File: config.mk
export PLATFORM = asap7
export DESIGN_NAME = exception_sequencer
export DESIGN_NICKNAME = d
export VERILOG_FILES = /design/src/rtl/exception_sequencer.sv
export SDC_FILE = /design/constraint.sdc
export NUM_CORES = 1
export LEC_CHECK = 0
export BUFFER_PORTS_ARGS = -buffer_cell BUFx4_ASAP7_75t_R
export CAP_MARGIN = 30
export CORE_ASPECT_RATIO = 1.25
export CORE_MARGIN = 2
export CORE_UTILIZATION = 58
export CORNER = BC
export DETAILED_ROUTE_END_ITERATION = 7
export GPL_TIMING_DRIVEN = 0
export HOLD_SLACK_MARGIN = 15.0
export PLACE_DENSITY = 0.87
export SYNTH_ARGS = -nofsm -noshare
export SYNTH_HDL_FRONTEND = slang
export SYNTH_SLANG_ARGS = --single-unit
File: constraint.sdc
# times in ps, capacitances in fF
create_clock -name clk -period 470 [get_ports clk]
set_input_delay 23.5 -clock clk [delete_from_list [all_inputs] [get_ports clk]]
set_output_delay 23.5 -clock clk [all_outputs]
set_load 2 [all_outputs]
File: src/rtl/exception_sequencer.sv
// Exception/ERET sequencer: drains outstanding memory traffic, flushes the pipe,
// commits CP0 state for exceptions and hands the redirect target to fetch.
module exception_sequencer #(
    parameter logic [7:0] DRAIN_TIMEOUT = 8'd64
) (
    input  logic        clk,
    input  logic        rst,
    input  logic        exp_detect,
    input  logic        exp_eret,
    input  logic [31:0] exp_pc_address,
    input  logic        mem_outstanding,
    input  logic        redirect_ready,
    output logic        stall_pipe,
    output logic        flush_pipe,
    output logic        cp0_commit,
    output logic        redirect_valid,
    output logic [31:0] redirect_pc,
    output logic        drain_timeout,
    output logic [15:0] exp_count
);

    localparam int unsigned PC_W    = 32;
    localparam int unsigned CNT_W   = 16;
    localparam int unsigned DRAIN_W = 8;

    localparam logic [DRAIN_W-1:0] DRAIN_LAST = DRAIN_TIMEOUT - DRAIN_W'(1);
    localparam logic [CNT_W-1:0]   CNT_MAX    = {CNT_W{1'b1}};

    typedef enum logic [1:0] {
        IDLE     = 2'd0,
        DRAIN    = 2'd1,
        FLUSH    = 2'd2,
        REDIRECT = 2'd3
    } state_t;

    state_t               state_q;
    state_t               state_d;
    logic                 eret_q;
    logic                 eret_d;
    logic [DRAIN_W-1:0]   drain_cnt_q;
    logic [DRAIN_W-1:0]   drain_cnt_d;
    logic                 capture;
    logic                 timeout_set;
    logic                 count_inc;

    // State register and all registered outputs
    always_ff @(posedge clk or negedge rst) begin
        if (!rst) begin
            state_q        <= IDLE;
            eret_q         <= 1'b0;
            drain_cnt_q    <= '0;
            redirect_pc    <= '0;
            drain_timeout  <= 1'b0;
            exp_count      <= '0;
            flush_pipe     <= 1'b0;
            cp0_commit     <= 1'b0;
            redirect_valid <= 1'b0;
        end else begin
            state_q        <= state_d;
            eret_q         <= eret_d;
            drain_cnt_q    <= drain_cnt_d;
            flush_pipe     <= (state_d == FLUSH);
            cp0_commit     <= (state_d == FLUSH) && !eret_d;
            redirect_valid <= (state_d == REDIRECT);
            if (capture) begin
                redirect_pc <= exp_pc_address;
            end
            if (timeout_set) begin
                drain_timeout <= 1'b1;
            end
            if (count_inc && (exp_count != CNT_MAX)) begin
                exp_count <= exp_count + CNT_W'(1);
            end
        end
    end

    // Next-state logic; detect inputs only matter in IDLE, ready only in REDIRECT
    always_comb begin
        state_d     = state_q;
        eret_d      = eret_q;
        drain_cnt_d = drain_cnt_q;
        capture     = 1'b0;
        timeout_set = 1'b0;
        count_inc   = 1'b0;
        unique case (state_q)
            IDLE: begin
                if (exp_detect) begin
                    capture     = 1'b1;
                    eret_d      = exp_eret;
                    drain_cnt_d = '0;
                    state_d     = mem_outstanding ? DRAIN : FLUSH;
                end
            end
            DRAIN: begin
                drain_cnt_d = drain_cnt_q + DRAIN_W'(1);
                if (!mem_outstanding || (drain_cnt_q == DRAIN_LAST)) begin
                    state_d     = FLUSH;
                    timeout_set = mem_outstanding;
                end
            end
            FLUSH: begin
                state_d = REDIRECT;
            end
            REDIRECT: begin
                if (redirect_ready) begin
                    state_d   = IDLE;
                    count_inc = 1'b1;
                end
            end
            default: begin
                state_d = IDLE;
            end
        endcase
    end

    // Stall is forced low while reset is held so a stray detect cannot freeze the pipe
    assign stall_pipe = rst && ((state_q != IDLE) || exp_detect);

    logic unused_pc_w;
    assign unused_pc_w = (PC_W == 32);

endmodule

==> results of run 1 <==
-- worst max-delay path, cell delays in order, from the launching register on --
cell and delay, ps:
DFFASRHQNx1 57, OR3x1 32, OR4x1 28, AO21x1 31, OR3x1 28, XNOR2x2 22
-- routing by layer --
layer,GRT usage,vias to the layer above
M7,0,-
M2,0.162,1855
M3,0.161,310
M5,0.0307,0
M4,0.0294,54
M6,0,0
M1,-,1284
-- placed cells by master, fill, tap and decap left out, types with 2 or more instances in the layout --
master	instances
OR4x2	4
OR3x4	2
OR3x1	11
NOR2x1	4
DFFASRHQNx1	63
INVx1	69
XNOR2x1	4
NAND2x1	4
XNOR2x2	6
OAI21x1	10
OR4x1	7
BUFx12	2
OAI22x1	2
AO22x1	4
OR3x2	3
BUFx2	68
OA21x2	5
AND3x1	2
AND4x1	2
TIEHIx1	63
BUFx4	91
AND2x2	38
OR2x2	2
INVx3	2
AO21x1	37
-- per-stage QoR --
stage	instance area [um2]	worst slack, ps
after floorplan	46.0	273
after global placement	57.2	265
after detailed placement	57.2	263
after CTS	61.8	259
after global routing	62.3	253
final	62.3	257
-- flip-flops by register name, indices dropped and copies added, names as in the netlist, 2 cells and up --
signal,count
redirect_pc,32
exp_count,16
drain_cnt_q,8
state_q,2
-- cell families (layout without fill, tap and decap cells) --
kind of cell,after synthesis,after routing,share of synthesized area
xor+xnor,10,10,0.0384
compound gates,62,62,0.144
buf+inv,79,234,0.0890
simple gates,81,81,0.175
flops,63,63,0.552
other cells,1,63,0.00101
-- area by class of cell --
cell class	instances	share of cell area
well taps	70	0.0327
clock buffers	13	0.0220
clock inverters	2	0.00234
flip-flops and latches	63	0.383
plain buffers	10	0.0133
tie cells	63	0.0442
repair buffers	140	0.206
inverters	69	0.0484
multi-input cells	153	0.248
-- how the worst max path moves through the flow --
stage / startpoint / endpoint / slack (ps)
after floorplan: exp_count[4]$_DFFE_PN0P_ / exp_count[13]$_DFFE_PN0P_ / 273
after global placement: exp_count[0]$_DFFE_PN0P_ / exp_count[8]$_DFFE_PN0P_ / 265
after detailed placement: exp_count[4]$_DFFE_PN0P_ / exp_count[13]$_DFFE_PN0P_ / 263
after CTS: exp_count[0]$_DFFE_PN0P_ / exp_count[8]$_DFFE_PN0P_ / 259
after global routing: exp_count[0]$_DFFE_PN0P_ / exp_count[8]$_DFFE_PN0P_ / 253
final: exp_count[0]$_DFFE_PN0P_ / exp_count[8]$_DFFE_PN0P_ / 257
-- power by group through the flow --
| stage | clock network (mW) | logic (mW) | registers [mW] |
|---|---|---|---|
| after floorplan | 0 | 0.300 | 0.363 |
| after global placement | 0 | 0.457 | 0.367 |
| after detailed placement | 0 | 0.462 | 0.369 |
| after CTS | 0.139 | 0.472 | 0.362 |
| after global routing | 0.146 | 0.498 | 0.369 |
| final | 0.140 | 0.478 | 0.365 |
-- timing repair --
item                       in CTS  in global routing
setup endpoints to repair       0                  0
hold buffers                   42                  8
hold endpoints to repair      103                  8
==> out/metrics.cfg, run 1 <==
[route]
route.m3.wl_um=538
ant_nets=0
dr_total_vias=3503
wl_per_cell_um=1.87
routed-wl-m4_um=136
drt_first_pass_iters=4
routed.top_layer=M5
routed_via_density=6.01
m2Wirelength_um=357
drt_iter0_markers=66
drt-total-wl_um=1090
drc_errors=0

[grt]
grt_max_degree=41
grt_pass1_wl_um=1590
gr-total-overflow=0
grt_usage=0.0785
grt_pass1_vias=3195

[timing]
max_freq_ghz=4.69
hold_slack_ps=18.5
timing.slew.headroom=0.579
rsz0062_at_grt=false
tns_ps=0
finalSetupViolCount=0
hold_violations=0
skew_ps=3.97
min_period_over_period=0.453
slew_violations=0
tightest_slew_ps=135
finalCriticalPeriod_ps=213

[hold_path]
min_to=redirect_pc[2]$_DFFE_PN0P_
hp-start=exp_pc_address[2]
hold_depth=4
hold_path_class=in2reg

[place]
dp.final_hpwl_um=708
globalplace.congestion=0.569
portBuffers=90
dp.cells=518

[setup_path]
cp-end-kind=flop
arrival_ps=245
path_class=reg2reg
reg2reg_to=exp_count[8]$_DFFE_PN0P_
required_ps=502
start_kind=flop
r2r_start=exp_count[0]$_DFFE_PN0P_
ff2ff_path_depth=5
crit_fanout=7
r2r_slack_ps=257

[power_and_ir_drop]
power_density_nw_per_um2=15800
sw_frac_of_total=0.354
pwr-share-comb=0.487
leakage_nw=31.1
p_switching_mw=0.347
vdd_drop_max_uv=4340
clkPwrFrac=0.142
p_int_mw=0.635
seqPwrFrac=0.371
p_total_mw=0.982

[floorplan]
num_rows=35
fp.dieW_um=11.7
die-area_um2=160
design.core.area_um2=72.5
die_y_um=13.7
start_util=0.597
io_pins=91

[synth]
ys_ff_latch=63
synth_top_area_share=0.552
ys.flop_type=DFFASRHQNx1
synth.avg_cell_area_um2=0.146
synth_cells=296
synth_cell_types=30
synth.most_common_cell=INVx1
synth_area_leaders=DFFASRHQNx1 (55%), AND2x2 (7.7%), AO21x1 (7.5%), INVx1 (7.0%), OAI21x1 (2.7%)
async_flop_share=1.00
synth_area_leader_cell=DFFASRHQNx1
synthesis.area_um2=43.2
synth_commonest_cells=INVx1 (69), DFFASRHQNx1 (63), AND2x2 (38)
yosysWarnings=1
yosysSeqAreaShare=0.552

[clock_tree]
cts_setup_buffers=0
insertion_delay_ps=45
tritoncts=done
ctsHtreeMaxLevel=3
clock-sinks=63
clockRootBuffer=BUFx2
cts-resized-gates=0
cts_buffer_depth=2
path_clk_slew_ps=24
cts_made_buffers=9

[run]
maxCapViolCount=0

[run_status]
status=completed

[finish]
fin_cells=583
regArea_um2=23.9
nets=547
fillers=289
utilization=0.860
layout-drive-gt1-share=0.444
antenna_cells=0
syn2layout_area_growth_pct=44.2
multiInputGateArea_um2=15.5

(Power assumes the default switching activity.)
==> run 2, diff against run 1 <==
- CORE_UTILIZATION: 58 -> 53
- PLACE_DENSITY: 0.87 -> 0.81
- clock period: 470 -> 200 ps (I/O delays scaled with it)
==> out/metrics.cfg, run 2 (synthesis gave the netlist of run 1 again) <==
[place]
globalplace.congestion=0.551  ; was 0.569
place_area_um2=57.2  ; about the same
portBuffers=90  ; unchanged
pre_cts_slack_ps=-4.87  ; was 263 ps
dp.final_hpwl_um=727  ; was 708 um
dp.cells=520  ; was 518

[grt]
grt_pass1_vias=3343  ; was 3195
grt_max_degree=64  ; was 41
grt_usage=0.0754  ; was 0.0785
gr-total-overflow=0  ; unchanged
grt_pass1_wl_um=1650  ; was 1590 um

[finish]
mostFrequentLayoutCells=BUFx2 (113), BUFx4 (91), INVx1 (69)  ; was BUFx4 (91), INVx1 (69), BUFx2 (68)
final_area_um2=66.7  ; was 62.3 um2
reg_top3=redirect_pc x32, exp_count x16, drain_cnt_q x8  ; unchanged
fillers=292  ; was 289
antenna_cells=0  ; unchanged
fin_cells=642  ; was 583
regMostFlops=redirect_pc  ; unchanged
layout-drive-gt1-share=0.504  ; was 0.444
syn2layout_area_growth_pct=54.4  ; was 44.2%
utilization=0.859  ; was 0.860
layout_commonest_cell=BUFx2  ; was BUFx4
largest_reg_flops=32  ; unchanged
nets=604  ; was 547

[floorplan]
io_pins=91  ; unchanged
die_y_um=14.1  ; was 13.7 um
start_util=0.557  ; was 0.597
num_rows=36  ; was 35
design.core.area_um2=77.7  ; was 72.5 um2
fp.dieW_um=12.1  ; was 11.7 um
die-area_um2=170  ; was 160 um2

[setup_path]
arrival_ps=230  ; was 245 ps
crit_fanout=5  ; was 7
reg2reg_to=cp0_commit$_DFF_PN0_  ; was exp_count[8]$_DFFE_PN0P_
cp-end-kind=flop  ; unchanged
start_kind=flop  ; unchanged
startpoint=drain_cnt_q[0]$_DFFE_PN0P_  ; was exp_count[0]$_DFFE_PN0P_
path_class=reg2reg  ; unchanged
endpoint=cp0_commit$_DFF_PN0_  ; was exp_count[8]$_DFFE_PN0P_
r2r_slack_ps=1  ; was 257 ps
r2r_start=drain_cnt_q[0]$_DFFE_PN0P_  ; was exp_count[0]$_DFFE_PN0P_
required_ps=231  ; was 502 ps
ff2ff_path_depth=6  ; was 5

[power_and_ir_drop]
sw_frac_of_total=0.353  ; was 0.354
leakage_nw=34.1  ; was 31.1 nW
seqPwrFrac=0.353  ; was 0.371
clkPwrFrac=0.137  ; was 0.142
pwr-share-comb=0.510  ; was 0.487
power_density_nw_per_um2=35700  ; was 15800 nW/um2
p_int_mw=1.54  ; was 0.635 mW
p_switching_mw=0.839  ; was 0.347 mW
vdd_drop_max_uv=8640  ; was 4340 uV

[clock_tree]
cts_made_buffers=9  ; unchanged
clock-sinks=63  ; unchanged
tritoncts=done  ; unchanged
path_clk_slew_ps=23  ; was 24 ps
cts_buffer_depth=2  ; unchanged
ctsHtreeMaxLevel=3  ; unchanged
clockRootBuffer=BUFx2  ; unchanged
insertion_delay_ps=45  ; about the same

[timing]
finalCriticalPeriod_ps=199  ; was 213 ps
finalSetupViolCount=0  ; unchanged
rsz0062_at_grt=true  ; was false
min_period_over_period=0.993  ; was 0.453
timing.slew.headroom=0.346  ; was 0.579
final.setup.worst_slack_ps=1.32  ; was 257 ps
hold_violations=0  ; unchanged
tightest_slew_ps=209  ; was 135 ps
skew_ps=3.85  ; was 3.97 ps
slew_violations=0  ; unchanged
max_freq_ghz=5.03  ; was 4.69 GHz

[route]
drt_first_pass_iters=4  ; unchanged
drc_errors=0  ; unchanged
routed_via_density=5.87  ; was 6.01
wl_per_cell_um=1.83  ; was 1.87 um
drt_iter0_markers=133  ; was 66
drt-total-wl_um=1170  ; was 1090 um
dr_total_vias=3769  ; was 3503
ant_nets=0  ; unchanged

[run_status]
status=completed  ; unchanged

[hold_path]
hold_path_class=in2reg  ; unchanged

[run]
maxCapViolCount=0  ; unchanged

==> run 2: cell count changes in the layout (fill, tap and decap cells not counted), sizes merged <==
| cell | change |
|---|---|
| BUF | +57 |
==> run 2: power by group through the flow <==
stage	clock (mW)	combinational, mW	sequential [mW]
after floorplan	0	0.706	0.853
after global placement	0	1.08	0.863
after detailed placement	0	1.09	0.868
after CTS	0.323	1.17	0.840
after global routing	0.340	1.26	0.851
final	0.326	1.21	0.841
==> run 2: final cells by class <==
type                            count  area (um2)  share of cell area
Sequential cell                    63        23.9               0.358
Timing Repair Buffer              197        17.1               0.257
Multi-Input combinational cell    153        15.5               0.232
Inverter                           69        3.02              0.0452
Tie cell                           63        2.76              0.0413
Tap cell                           72        2.10              0.0315
Clock buffer                       13        1.36              0.0203
Buffer                             10       0.831              0.0125
Clock inverter                      2       0.160             0.00240
==> run 2: timing repair <==
action	CTS	global route
setup endpoints to repair	12	9
hold buffers	76	20
endpoints found under the hold margin	104	20
setup buffers	5	6
gates resized for setup	0	2
pin swaps	1	2
==> run 2: metal layers <==
layer,global-route usage,share of wire,wire [um]
M7,0,0,0
M6,0,0,0
M5,0.0334,0.050,59
M4,0.0330,0.14,161
M3,0.149,0.49,573
M2,0.155,0.32,378
==> run 2: per-stage QoR <==
stage          hold slack [ps]  TNS (ps)  total power [mW]
3_3_place_gp              33.5     -14.5              1.94
4_1_cts                   15.4         0              2.33
6_report                  18.3         0              2.38
2_1_floorplan            -6.90         0              1.56
5_1_grt                   14.9     -2.67              2.46
3_5_place_dp              33.7     -15.2              1.96
==> run 2: worst min-delay path by stage <==
| stage | startpoint | endpoint | slack (ps) | depth (start not counted) |
|---|---|---|---|---|
| floorplan | rst | cp0_commit$_DFF_PN0_ | -7 | 0 |
| global placement | mem_outstanding | drain_timeout$_DFFE_PN0P_ | 34 | 3 |
| detailed placement | exp_eret | eret_q$_DFF_PN0_ | 34 | 2 |
| CTS | exp_pc_address[22] | redirect_pc[22]$_DFFE_PN0P_ | 15 | 5 |
| global route | exp_pc_address[28] | redirect_pc[28]$_DFFE_PN0P_ | 15 | 5 |
| finish | exp_pc_address[28] | redirect_pc[28]$_DFFE_PN0P_ | 18 | 5 |
==> run 2: critical path, stage by stage (launching register included) <==
cell and delay (ps):
DFFASRHQNx1 46, BUFx6f 17, OR3x2 27, OR4x2 33
OR3x2 28, OA22x2 23, NOR2x1 9
==> run 3, diff against run 2 <==
- CORE_UTILIZATION: 53 -> 40
- PLACE_DENSITY: 0.81 -> unset
==> out/metrics.cfg, run 3 (synthesis gave the netlist of run 1 again) <==
[power_and_ir_drop]
seqPwrFrac=0.348  ; was 0.353
leakage_nw=34.3  ; was 34.1 nW
power_density_nw_per_um2=36000  ; was 35700 nW/um2
p_switching_mw=0.804  ; was 0.839 mW
pwr-share-comb=0.498  ; was 0.510
vdd_drop_max_uv=11500  ; was 8640 uV
p_int_mw=1.60  ; was 1.54 mW
clkPwrFrac=0.154  ; was 0.137
sw_frac_of_total=0.335  ; was 0.353

[setup_path]
ff2ff_path_depth=6  ; unchanged
start_kind=flop  ; unchanged
crit_chain=BUFx6f > OR3x2 > OR4x2 > OR3x2 > OA22x2 > NOR2x1  ; unchanged
required_ps=232  ; was 231 ps
path_buf_inv=1  ; unchanged
crit_fanout=5  ; unchanged
cp_slowest_cell=DFFASRHQNx1  ; unchanged
path_class=reg2reg  ; unchanged
critical_path.most_common_cell=OR3x2  ; unchanged
max_stage_delay_ps=43  ; was 46 ps
path_delay_family=simple AND/OR/NAND/NOR gates  ; unchanged
arrival_ps=227  ; was 230 ps
r2r_slack_ps=5  ; was 1 ps
startpoint=drain_cnt_q[0]$_DFFE_PN0P_  ; unchanged
crit_cells=6  ; unchanged
cp-end-kind=flop  ; unchanged
reg2reg_to=cp0_commit$_DFF_PN0_  ; unchanged
r2r_start=drain_cnt_q[0]$_DFFE_PN0P_  ; unchanged

[hold_path]
hold_path_class=in2reg  ; unchanged
hold_depth=5  ; unchanged
hp-start=exp_pc_address[11]  ; was exp_pc_address[28]
min_to=redirect_pc[11]$_DFFE_PN0P_  ; was redirect_pc[28]$_DFFE_PN0P_

[finish]
largest_reg_flops=32  ; unchanged
layout-drive-gt1-share=0.494  ; was 0.504
fin_cells=643  ; was 642
fillers=566  ; was 292
regMostFlops=redirect_pc  ; unchanged
syn2layout_area_growth_pct=54.5  ; was 54.4%
utilization=0.638  ; was 0.859
mostFrequentLayoutCells=BUFx4 (100), BUFx2 (90), INVx1 (69)  ; was BUFx2 (113), BUFx4 (91), INVx1 (69)
regArea_um2=23.9  ; unchanged
reg_top3=redirect_pc x32, exp_count x16, drain_cnt_q x8  ; unchanged
nets=592  ; was 604
layout_commonest_cell=BUFx4  ; was BUFx2
multiInputGateArea_um2=15.5  ; unchanged
antenna_cells=0  ; unchanged

[route]
drt_first_pass_iters=4  ; unchanged
ant_nets=0  ; unchanged
drt_iter0_markers=75  ; was 133
dr_total_vias=3492  ; was 3769
drc_errors=0  ; unchanged
routed_via_density=5.43  ; was 5.87
wl_per_cell_um=1.57  ; was 1.83 um
drt-total-wl_um=1010  ; was 1170 um

[grt]
grt_pass1_wl_um=1620  ; was 1650 um
grt_max_degree=64  ; unchanged
grt_pass1_vias=3276  ; was 3343
grt_usage=0.0596  ; was 0.0754
gr-total-overflow=0  ; unchanged

[timing]
timing.slew.headroom=0.654  ; was 0.346
final.setup.worst_slack_ps=4.57  ; was 1.32 ps
tightest_slew_ps=111  ; was 209 ps
hold_violations=0  ; unchanged
finalCriticalPeriod_ps=195  ; was 199 ps
min_period_over_period=0.977  ; was 0.993
finalSetupViolCount=0  ; unchanged
slew_violations=0  ; unchanged
max_freq_ghz=5.12  ; was 5.03 GHz
skew_ps=2.59  ; was 3.85 ps

[clock_tree]
cts_buffer_depth=2  ; unchanged
ctsHtreeMaxLevel=3  ; unchanged
insertion_delay_ps=46  ; was 45 ps
clock-sinks=63  ; unchanged
tritoncts=done  ; unchanged
cts_made_buffers=9  ; unchanged
clockRootBuffer=BUFx4  ; was BUFx2
path_clk_slew_ps=16  ; was 23 ps

[place]
dp.cells=532  ; was 520
pre_cts_slack_ps=-5.24  ; was -4.87 ps
portBuffers=90  ; unchanged
dp.final_hpwl_um=711  ; was 727 um
globalplace.congestion=0.518  ; was 0.551

[floorplan]
die-area_um2=208  ; was 170 um2
fp.dieW_um=13.3  ; was 12.1 um
design.core.area_um2=105  ; was 77.7 um2
num_rows=42  ; was 36
start_util=0.413  ; was 0.557
io_pins=91  ; unchanged
die_y_um=15.6  ; was 14.1 um

[run_status]
status=completed  ; unchanged

[run]
maxCapViolCount=0  ; unchanged

run 3: repair_timing:
item	CTS	global route
pin swaps	2	3
hold endpoints to repair	104	16
setup endpoints to repair	11	7
setup buffers	5	9
hold buffers	75	5
resized for setup	0	2
run 3: worst max-delay path by stage:
stage | to
after detailed placement | exp_count[13]$_DFFE_PN0P_
after floorplan | exp_count[13]$_DFFE_PN0P_
after global placement | exp_count[5]$_DFFE_PN0P_
after CTS | exp_count[8]$_DFFE_PN0P_
after global routing | flush_pipe$_DFF_PN0_
final | cp0_commit$_DFF_PN0_
run 3: routing by layer:
| metal | part of all wire | vias up | wire length (um) | global-route usage |
|---|---|---|---|---|
| M3 | 0.45 | 191 | 457 | 0.108 |
| M1 | - | 1374 | - | - |
| M4 | 0.096 | 46 | 97 | 0.0278 |
| M7 | 0 | - | 0 | 0 |
| M2 | 0.40 | 1881 | 408 | 0.134 |
| M6 | 0 | 0 | 0 | 0 |
| M5 | 0.046 | 0 | 46 | 0.0242 |
run 3: layout make-up:
class / count / area share
sequential: 63 / 0.358
timing repair buffer: 185 / 0.248
multi-input combinational: 153 / 0.232
inverter: 69 / 0.0452
tie: 63 / 0.0413
tap: 84 / 0.0367
clock buffer: 14 / 0.0247
buffer: 10 / 0.0124
clock inverter: 2 / 0.00218
run 3: tightest hold or removal path, stage by stage:
cell	delay, ps
BUFx2	10
BUFx4	17
BUFx2	13
AND2x2	13
AO21x1	12
run 3: per-stage QoR:
stage	instance area [um2]	hold slack [ps]	total power [mW]	TNS [ps]
floorplan	46.0	-6.90	1.56	0
global placement	57.6	33.7	1.95	-21.4
detailed placement	57.6	33.9	1.95	-18.8
CTS	65.3	15.3	2.39	0
global route	66.8	15.3	2.50	-0.741
finish	66.8	17.2	2.40	0
run 3: power by group through the flow:
| stage | clock network, mW | logic [mW] | registers [mW] |
|---|---|---|---|
| floorplan | 0 | 0.706 | 0.853 |
| global placement | 0 | 1.08 | 0.863 |
| detailed placement | 0 | 1.09 | 0.865 |
| CTS | 0.377 | 1.17 | 0.841 |
| global route | 0.391 | 1.26 | 0.846 |
| finish | 0.370 | 1.20 | 0.836 |
